==> config.mk <==
export PLATFORM = asap7
export DESIGN_NAME = regfile_write_arbiter
export DESIGN_NICKNAME = d
export VERILOG_FILES = /design/src/rtl/regfile_pkg.sv /design/src/rtl/regfile_write_arbiter_fifo.sv /design/src/rtl/regfile_write_arbiter.sv
export SDC_FILE = /design/constraint.sdc
export NUM_CORES = 1
export LEC_CHECK = 0
export ABC_AREA = 1
export BUFFER_PORTS_ARGS = -buffer_cell BUFx2_ASAP7_75t_R
export CELL_PAD_IN_SITES_DETAIL_PLACEMENT = 0
export CELL_PAD_IN_SITES_GLOBAL_PLACEMENT = 2
export CORE_MARGIN = 0.75
export CORE_UTILIZATION = 38
export CORNER = BC
export CTS_BUF_LIST = BUFx4_ASAP7_75t_R
export DETAILED_ROUTE_END_ITERATION = 12
export MAX_ROUTING_LAYER = M5
export PLACE_DENSITY = 0.8
export SLEW_MARGIN = 20
export SYNTH_ARGS = -nofsm -noshare
export SYNTH_HDL_FRONTEND = slang
export SYNTH_SLANG_ARGS = --single-unit
==> constraint.sdc <==
# times in ps, capacitances in fF
create_clock -name clock -period 275 [get_ports clock]
set_clock_uncertainty 15 [all_clocks]
set_input_delay 55 -clock clock [delete_from_list [all_inputs] [get_ports clock]]
set_output_delay 55 -clock clock [all_outputs]
set_load 1 [all_outputs]
==> src/rtl/regfile_pkg.sv <==
// Shared register-file writeback types and constants.
// Used by the write arbiter and its per-source FIFOs.
package regfile_pkg;

  localparam int REG_ADDR_W = 5;
  localparam int REG_DATA_W = 32;
  localparam int NUM_REGS   = 32;

  localparam logic [REG_ADDR_W-1:0] ZERO_REG = 5'd0;

  typedef struct packed {
    logic [REG_ADDR_W-1:0] addr;
    logic [REG_DATA_W-1:0] data;
  } wb_entry_t;

  function automatic logic [NUM_REGS-1:0] reg_onehot(
    input logic [REG_ADDR_W-1:0] a
  );
    reg_onehot    = '0;
    reg_onehot[a] = 1'b1;
  endfunction

endpackage

==> src/rtl/regfile_write_arbiter_fifo.sv <==
// Small circular writeback FIFO, one per requester.
// Exposes a per-slot valid/addr view so the top can build the busy mask.
module wb_fifo
  import regfile_pkg::*;
#(
  parameter int QUEUE_DEPTH = 2
) (
  input  logic                                   clock,
  input  logic                                   reset,
  input  logic                                   flush,
  input  logic                                   push,
  input  logic                                   pop,
  input  wb_entry_t                              push_entry,
  output logic                                   full,
  output logic                                   empty,
  output wb_entry_t                              head,
  output logic [QUEUE_DEPTH-1:0]                 ent_valid,
  output logic [QUEUE_DEPTH-1:0][REG_ADDR_W-1:0] ent_addr
);

  localparam int PTR_W = (QUEUE_DEPTH > 1) ? $clog2(QUEUE_DEPTH) : 1;
  localparam int CNT_W = $clog2(QUEUE_DEPTH + 1);
  localparam logic [PTR_W-1:0] LAST_P  = PTR_W'(QUEUE_DEPTH - 1);
  localparam logic [CNT_W-1:0] DEPTH_C = CNT_W'(QUEUE_DEPTH);
  localparam logic [CNT_W-1:0] ONE_C   = CNT_W'(1);

  wb_entry_t        mem_q [QUEUE_DEPTH];
  wb_entry_t        mem_d [QUEUE_DEPTH];
  logic [PTR_W-1:0] rd_ptr_q, rd_ptr_d;
  logic [PTR_W-1:0] wr_ptr_q, wr_ptr_d;
  logic [CNT_W-1:0] cnt_q, cnt_d;
  logic             do_push, do_pop;

  function automatic logic [PTR_W-1:0] bump(
    input logic [PTR_W-1:0] p
  );
    bump = (p == LAST_P) ? '0 : p + PTR_W'(1);
  endfunction

  assign full    = (cnt_q == DEPTH_C);
  assign empty   = (cnt_q == '0);
  assign head    = mem_q[rd_ptr_q];
  assign do_push = push && !full && !flush;
  assign do_pop  = pop && !empty && !flush;

  always_comb begin
    mem_d    = mem_q;
    rd_ptr_d = rd_ptr_q;
    wr_ptr_d = wr_ptr_q;
    cnt_d    = cnt_q;
    if (flush) begin
      rd_ptr_d = '0;
      wr_ptr_d = '0;
      cnt_d    = '0;
    end else begin
      if (do_push) begin
        mem_d[wr_ptr_q] = push_entry;
        wr_ptr_d        = bump(wr_ptr_q);
      end
      if (do_pop) begin
        rd_ptr_d = bump(rd_ptr_q);
      end
      unique case ({do_push, do_pop})
        2'b10:   cnt_d = cnt_q + ONE_C;
        2'b01:   cnt_d = cnt_q - ONE_C;
        default: cnt_d = cnt_q;
      endcase
    end
  end

  // Slot i is live when its distance from the read pointer is below the count.
  always_comb begin
    for (int i = 0; i < QUEUE_DEPTH; i++) begin
      int off;
      off = i - int'(rd_ptr_q);
      if (off < 0) off = off + QUEUE_DEPTH;
      ent_valid[i] = (off < int'(cnt_q));
      ent_addr[i]  = mem_q[i].addr;
    end
  end

  always_ff @(posedge clock) begin
    if (reset) begin
      rd_ptr_q <= '0;
      wr_ptr_q <= '0;
      cnt_q    <= '0;
    end else begin
      rd_ptr_q <= rd_ptr_d;
      wr_ptr_q <= wr_ptr_d;
      cnt_q    <= cnt_d;
    end
  end

  always_ff @(posedge clock) begin
    mem_q <= mem_d;
  end

endmodule

==> src/rtl/regfile_write_arbiter.sv <==
// Round-robin share of the regfile write port between ALU and load writeback.
// Exports a busy mask of registers with writes queued or staged.
module regfile_write_arbiter
  import regfile_pkg::*;
#(
  parameter int QUEUE_DEPTH = 2,
  parameter int ADDR_W      = REG_ADDR_W,
  parameter int DATA_W      = REG_DATA_W
) (
  input  logic                clock,
  input  logic                reset,
  input  logic                flush,
  input  logic                req0_valid,
  output logic                req0_ready,
  input  logic [ADDR_W-1:0]   req0_addr,
  input  logic [DATA_W-1:0]   req0_data,
  input  logic                req1_valid,
  output logic                req1_ready,
  input  logic [ADDR_W-1:0]   req1_addr,
  input  logic [DATA_W-1:0]   req1_data,
  output logic [ADDR_W-1:0]   address_d,
  output logic [DATA_W-1:0]   data_dval,
  output logic                write_enable,
  output logic [NUM_REGS-1:0] busy
);

  logic      full0, empty0, full1, empty1;
  wb_entry_t head0, head1, pop_entry;
  logic      grant0, grant1, popped;
  logic      sel0, sel1;

  logic [QUEUE_DEPTH-1:0]                 ev0, ev1;
  logic [QUEUE_DEPTH-1:0][REG_ADDR_W-1:0] ea0, ea1;

  logic                  last_grant_q, last_grant_d;
  logic                  we_q, we_d;
  logic [REG_ADDR_W-1:0] addr_q, addr_d;
  logic [REG_DATA_W-1:0] data_q, data_d;
  logic [NUM_REGS-1:0]   busy_c;

  assign req0_ready = !full0 && !flush;
  assign req1_ready = !full1 && !flush;

  wb_fifo #(.QUEUE_DEPTH(QUEUE_DEPTH)) u_fifo0 (
    .clock      (clock),
    .reset      (reset),
    .flush      (flush),
    .push       (req0_valid && req0_ready),
    .pop        (grant0),
    .push_entry ('{addr: req0_addr, data: req0_data}),
    .full       (full0),
    .empty      (empty0),
    .head       (head0),
    .ent_valid  (ev0),
    .ent_addr   (ea0)
  );

  wb_fifo #(.QUEUE_DEPTH(QUEUE_DEPTH)) u_fifo1 (
    .clock      (clock),
    .reset      (reset),
    .flush      (flush),
    .push       (req1_valid && req1_ready),
    .pop        (grant1),
    .push_entry ('{addr: req1_addr, data: req1_data}),
    .full       (full1),
    .empty      (empty1),
    .head       (head1),
    .ent_valid  (ev1),
    .ent_addr   (ea1)
  );

  // last_grant holds the index of the source served most recently.
  assign sel0 = !empty0 && (empty1 || last_grant_q);
  assign sel1 = !empty1 && (empty0 || !last_grant_q);

  always_comb begin
    grant0 = 1'b0;
    grant1 = 1'b0;
    if (!flush) begin
      unique case (1'b1)
        sel0:    grant0 = 1'b1;
        sel1:    grant1 = 1'b1;
        default: ;
      endcase
    end
  end

  assign popped    = grant0 || grant1;
  assign pop_entry = grant1 ? head1 : head0;

  always_comb begin
    last_grant_d = last_grant_q;
    if (grant0) last_grant_d = 1'b0;
    if (grant1) last_grant_d = 1'b1;
    we_d   = popped && (pop_entry.addr != ZERO_REG);
    addr_d = we_d ? pop_entry.addr : addr_q;
    data_d = we_d ? pop_entry.data : data_q;
  end

  always_ff @(posedge clock) begin
    if (reset) begin
      last_grant_q <= 1'b1;
      we_q         <= 1'b0;
      addr_q       <= '0;
      data_q       <= '0;
    end else begin
      last_grant_q <= last_grant_d;
      we_q         <= we_d;
      addr_q       <= addr_d;
      data_q       <= data_d;
    end
  end

  assign write_enable = we_q;
  assign address_d    = addr_q;
  assign data_dval    = data_q;

  always_comb begin
    busy_c = '0;
    for (int i = 0; i < QUEUE_DEPTH; i++) begin
      if (ev0[i]) busy_c = busy_c | reg_onehot(ea0[i]);
      if (ev1[i]) busy_c = busy_c | reg_onehot(ea1[i]);
    end
    if (we_q) busy_c = busy_c | reg_onehot(addr_q);
    busy_c[ZERO_REG] = 1'b0;
  end

  assign busy = busy_c;

endmodule

==> metrics, run 1 <==
worst endpoint required time=205 ps; row cnt=75; Avg Cell Area, Syn=0.1165 um2; vias in the first global route=10,521; most common cell after layout, fill and taps aside=INVx1; Fmax=3386 MHz; buffers added on ports=149; area leader, netlist=DFFHQNx1; leakage=116.7 nW; Via density=6.541; pin count of the biggest net entering global routing=67; Hold Vio Cnt, Final=0; Iteration-0 DRC Markers=119; WL final=3.667 mm; multi-input logic area=88.47 um2; register area=57.07 um2; post-synthesis sequential area ratio=35.73%; Area growth syn-to-layout=14.64%; fin crit period=295.4 ps; CTS tree=built; PwrDens=16,360 mW/mm2; DRT antenna net count=0; synthesized area=159.1 um2; Die X-Extent=21.96 um; Worst-Margin Slew=207.4 ps; RSZ-0062 raised after global routing=true; maximum clock insertion buffer count=2; maxcap violations=0; wire length per cell=2.142 um; nets=1,628; drt pass-1 iters=4; # diodes=0; Core Box Area=413.3 um2; Initial Util=38.50%; via count=11,198; first-pass GRT wire length=5.562 mm; Area contributors post-synth=DFFHQNx1 36%, AO21x1 9.5%, NOR2x1 8.6%; DRC viols=0; Root Driver=BUFx4; share of cells above drive strength 1=32.52%; Synth cell types=30; pre-CTS setup slack=-2.229 ps; Synth top area share=35.73%; r2r endpoint=data_dval[26]; die area=482.4 um2; commonest non-fill, non-tap cells in the layout=208 x INVx1, 181 x DFFHQNx1, 168 x AO21x1; slew margin rel.=35.19%; violated checks=setup timing; clock slew at reported path FFs=24 ps; Final Slew Violations=0; Worst R2R Start=u_fifo0.cnt_q[0]; CTS Sinks=195; Ys Warns=1; Critical Path End=busy[5]; status=finished, violations left; grt ovf=0; VDD IR max=4.783 mV; critical path class=reg -> out; WP data arrival=225 ps; Seq cells post-synth=195; CP endpoint kind=output pin; final setup margin=-20.35 ps; Clock Latency Late Sink=61 ps; TNS Setup=-554.5 ps; fin crit share=107.4%; number of setup violations in the final report=49; Syn Nets=1,445; hold_ws=3.469 ps; fillcell total=2,335; Post-Synthesis Cells=1,366; die span in y=21.96 um; cts bufs inserted=17; htree depth=4; Worst R2R Path Depth=12; reg2reg setup slack=-8 ps; placed cell count=1,623; Startpoint Class=register; final core area utilization=44.14%; top fanout value on the critical path=8; post-detail-place hpwl=2.780 mm; Non-Filler Instances=1,712; Critical path origin=u_fifo0.cnt_q[0]; GP Congestion=0.6468; worst hold path class=in -> reg; Global Route Usage Sum=11.97%; io pins=151
==> critical path, cell delays in order (launching register included) <==
cell and delay [ps]:
DFFHQNx2 46, INVx2 9, AO21x2 24, AND3x4 24, AO22x1 22, OR4x1 23
BUFx2 15
==> through the flow <==
stage | power, W | cell area (um2)
2_1_floorplan | 0.002245 | 159.1
3_3_place_gp | 0.002384 | 171.8
3_5_place_dp | 0.002389 | 171.8
4_1_cts | 0.002994 | 181.2
5_1_grt | 0.003081 | 182.4
6_report | 0.002984 | 182.4
==> cell type report <==
class	count	area share [%]
inverters	223	5.466
well taps	150	2.398
tie cells	1	0.02398
clock inverters	15	0.8471
clock buffers	17	0.9510
multi-input cells	877	48.49
repair buffers	234	10.54
flip-flops and latches	195	31.28
==> per-layer routing <==
layer	track usage, %	up-vias	share of wire [%]	wire length (um)
M6	-	0	0	0
M5	1.738	0	2.4	89
M4	1.884	90	5.4	197
M1	-	4712	-	-
M2	20.04	5986	39	1442
M7	-	-	0	0
M3	20.60	410	53	1938
==> how the worst min path moves through the flow <==
stage               depth (start not counted)         startpoint           endpoint
floorplan                                   1   u_fifo0.mem_q[0]   u_fifo0.mem_q[0]
global placement                            1   u_fifo0.mem_q[9]   u_fifo0.mem_q[9]
detailed placement                          1  u_fifo0.mem_q[19]  u_fifo0.mem_q[19]
CTS                                         4      req0_data[10]  u_fifo0.mem_q[10]
global route                                4       req0_data[4]   u_fifo0.mem_q[4]
finish                                      4       req0_data[8]   u_fifo0.mem_q[8]
==> cell usage after synthesis, drive strengths merged <==
| master | number |
|---|---|
| AOI21 | 31 |
| AO22 | 33 |
| INV | 223 |
| OA21 | 41 |
| TIELO | 1 |
| OR2 | 15 |
| DFFHQN | 195 |
| NAND3 | 2 |
| AOI221 | 1 |
| AND3 | 61 |
| NOR2 | 190 |
| XOR2 | 2 |
| NAND2 | 130 |
| XNOR2 | 1 |
| OR3 | 5 |
| BUF | 70 |
| OAI21 | 77 |
| AO21 | 172 |
| OR4 | 10 |
| AND2 | 86 |
| AOI22 | 6 |
| AO221 | 14 |
==> where the power goes <==
part | switching, W | internal [W] | total, W | leakage [nW]
sequential | 0.000118 | 0.00138 | 0.00150 | 30.7
combinational | 0.000483 | 0.000404 | 0.000887 | 83.7
clock | 0.000412 | 0.000186 | 0.000597 | 2.29
total | 0.00101 | 0.00197 | 0.00298 | 117
==> registers in the layout, summed over array words and instances, names as in the netlist, 2 cells and up <==
| register | count |
|---|---|
| u_fifo0.ent_addr | 10 |
| u_fifo0.mem_q | 64 |
| u_fifo1.ent_addr | 10 |
| data_dval | 32 |
| address_d | 5 |
| u_fifo1.mem_q | 64 |
| u_fifo0.cnt_q | 2 |
| u_fifo1.cnt_q | 2 |
==> timing repair <==
action                                  CTS  global route
endpoints found under the hold margin    60             3
setup buffers                            16             4
pin swaps                                19            27
hold buffers                             33             3
cloned                                    0             1
endpoints found under the setup margin   31            36
gates resized for setup                  82            22
==> cell families (layout without fill, tap and decap cells) <==
family	Yosys count	count (layout)	synth area share (%)
simple gates	499	499	29.34
compound gates	375	375	24.68
buf+inv	293	489	9.922
flops	195	195	35.73
xor+xnor	3	3	0.3023
other cells	1	1	0.02749
Note: power is estimated with default switching activity, not from simulation.
==> run 2, diff against run 1 <==
- clock period: 275 -> 310 ps (I/O delays scaled with it)
==> metrics, run 2 (synthesized netlist as in run 1, its figures left out) <==
Via density=6.548 (was 6.541); via count=11,105 (was 11,198); Tot Pwr=0.002577 W (was 0.002984 W); Worst R2R Path Depth=11 (was 12); Global Route Usage Sum=12.03% (was 11.97%); fillcell total=2,320 (was 2,335); row cnt=75 (unchanged); slew margin rel.=48.92% (was 35.19%); io pins=151 (unchanged); Final Slew Violations=0 (unchanged); Clock Latency Late Sink=59 ps (was 61 ps); Sequential Power Share=51.7% (was 50.3%); internal power=0.001718 W (was 0.001972 W); worst endpoint required time=233 ps (was 205 ps); WL final=3.620 mm (was 3.667 mm); maximum clock insertion buffer count=2 (unchanged); leakage=112.3 nW (was 116.7 nW); final core area utilization=43.32% (was 44.14%); fin crit period=307.7 ps; drt pass-1 iters=3 (was 4); Core Box Area=413.3 um2 (unchanged); most common cell after layout, fill and taps aside=INVx1 (unchanged); M2 wire length=1.424 mm (was 1.442 mm); r2r endpoint=data_dval[3] (was data_dval[26]); fin crit share=99.26%; reg2reg setup slack=30 ps (was -8 ps); Root Driver=BUFx4 (unchanged); Die X-Extent=21.96 um (unchanged); M4 wire length=199 um (was 197 um); pin count of the biggest net entering global routing=67 (unchanged); cts bufs inserted=17 (unchanged); vias in the first global route=10,688 (was 10,521); P_sw=0.0008585 W (was 0.001012 W); first-pass GRT wire length=5.578 mm (was 5.562 mm); top fanout value on the critical path=7 (was 8); switch share=33.32% (was 33.93%); maxcap violations=0 (unchanged); die span in y=21.96 um (unchanged); commonest non-fill, non-tap cells in the layout=215 x INVx1, 189 x DFFHQNx1, 172 x BUFx2 (was 208 x INVx1, 181 x DFFHQNx1, 168 x AO21x1); Worst R2R Start=u_fifo1.rd_ptr_q (was u_fifo0.cnt_q[0]); PwrDens=14,390 mW/mm2 (was 16,360 mW/mm2); CTS Sinks=195 (unchanged); GP Congestion=0.6560 (was 0.6468); status=completed (was finished, violations left); Fmax=3250 MHz; number of setup violations in the final report=0 (was 49); Worst Hold End=u_fifo0.mem_q[12] (was u_fifo0.mem_q[8]); Non-Filler Instances=1,696 (was 1,712); Area growth syn-to-layout=12.51% (was 14.64%); Hold Vio Cnt, Final=0 (unchanged); Worst-Margin Slew=163.5 ps (was 207.4 ps); share of cells above drive strength 1=30.79% (was 32.52%); die area=482.4 um2 (unchanged); # diodes=0 (unchanged); placed cell count=1,622 (was 1,623); Iteration-0 DRC Markers=229 (was 119); buffers added on ports=149 (unchanged); VDD IR max=4.061 mV (was 4.783 mV); DRT antenna net count=0 (unchanged); Initial Util=38.50% (unchanged); Startpoint Class=register (unchanged); DRC viols=0 (unchanged); Worst Hold Depth=4 (unchanged); wire length per cell=2.134 um (was 2.142 um); CP endpoint kind=output pin (unchanged); nets=1,612 (was 1,628); hold path startpoint=req0_data[12] (was req0_data[8]); combinational group share of total power=29.7% (about the same); wire length on M3=1.902 mm (was 1.938 mm); clock slew at reported path FFs=21 ps (was 24 ps); clock power share=18.6% (was 20.0%); grt ovf=0 (unchanged); WP data arrival=231 ps (was 225 ps); worst hold path class=in -> reg (unchanged); RSZ-0062 raised after global routing=true (unchanged); critical path class=reg -> out (unchanged); post-detail-place hpwl=2.748 mm (was 2.780 mm); htree depth=4 (unchanged); CTS tree=built (unchanged)
## run 2: timing repair
item / 4_1_cts / 5_1_grt
setup endpoints to repair: 31 / 31
gates resized for setup: 22 / 37
setup buffers: 5 / 4
endpoints found under the hold margin: 51 / 4
pin swaps: 0 / 15
hold buffers: 30 / 3
## run 2: worst max-delay path, stage by stage, from the launching register on
cell and delay, ps:
DFFHQNx1 48, BUFx6f 18, AO21x2 21, AND3x4 23, AO22x2 21, OR4x1 25
BUFx3 15
## run 2: routing by layer
layer / share of wire [%] / vias to the layer above / GRT usage [%]
M4: 5.5 / 92 / 2.037
M2: 39 / 5926 / 19.76
M6: 0 / 0 / -
M1: - / 4680 / -
M7: 0 / - / -
M3: 53 / 407 / 20.48
M5: 2.6 / 0 / 2.339
## run 2: area by class of cell
| class | instances | area [um2] | share of cell area [%] |
|---|---|---|---|
| sequential | 195 | 56.95 | 31.81 |
| timing repair buffer | 218 | 17.32 | 9.674 |
| tap | 150 | 4.374 | 2.443 |
| clock inverter | 15 | 0.9331 | 0.5212 |
| inverter | 223 | 9.871 | 5.513 |
| tie | 1 | 0.04374 | 0.02443 |
| multi-input combinational | 877 | 87.82 | 49.05 |
| clock buffer | 17 | 1.735 | 0.9691 |
## run 2: worst max path at each step
| stage | from | end | slack (ps) | cells past startpoint |
|---|---|---|---|---|
| CTS | address_d[1] | busy[7] | 0.3 | 6 |
| global route | u_fifo1.rd_ptr_q | busy[12] | -6 | 6 |
| finish | u_fifo1.rd_ptr_q | busy[12] | 2 | 6 |
| global placement | flush | data_dval[5] | 30 | 11 |
| floorplan | flush | data_dval[27] | 56 | 11 |
| detailed placement | flush | data_dval[5] | 26 | 11 |
## run 2: through the flow
stage	instance area (um2)	setup slack, ps	TNS [ps]	hold WS [ps]
global route	179.0	-5.722	-53.93	5.094
floorplan	159.1	56.06	0	20.13
CTS	177.3	0.2656	0	0.3095
detailed placement	171.6	26.29	0	21.23
global placement	171.6	29.59	0	20.91
finish	179.0	2.291	0	10.77
## run 2: power groups by stage
| stage | combinational, W | sequential (W) | clock (W) |
|---|---|---|---|
| floorplan | 0.000636 | 0.00136 | 0 |
| global placement | 0.000743 | 0.00137 | 0 |
| detailed placement | 0.000746 | 0.00137 | 0 |
| CTS | 0.000762 | 0.00133 | 0.000490 |
| global route | 0.000805 | 0.00134 | 0.000518 |
| finish | 0.000765 | 0.00133 | 0.000481 |
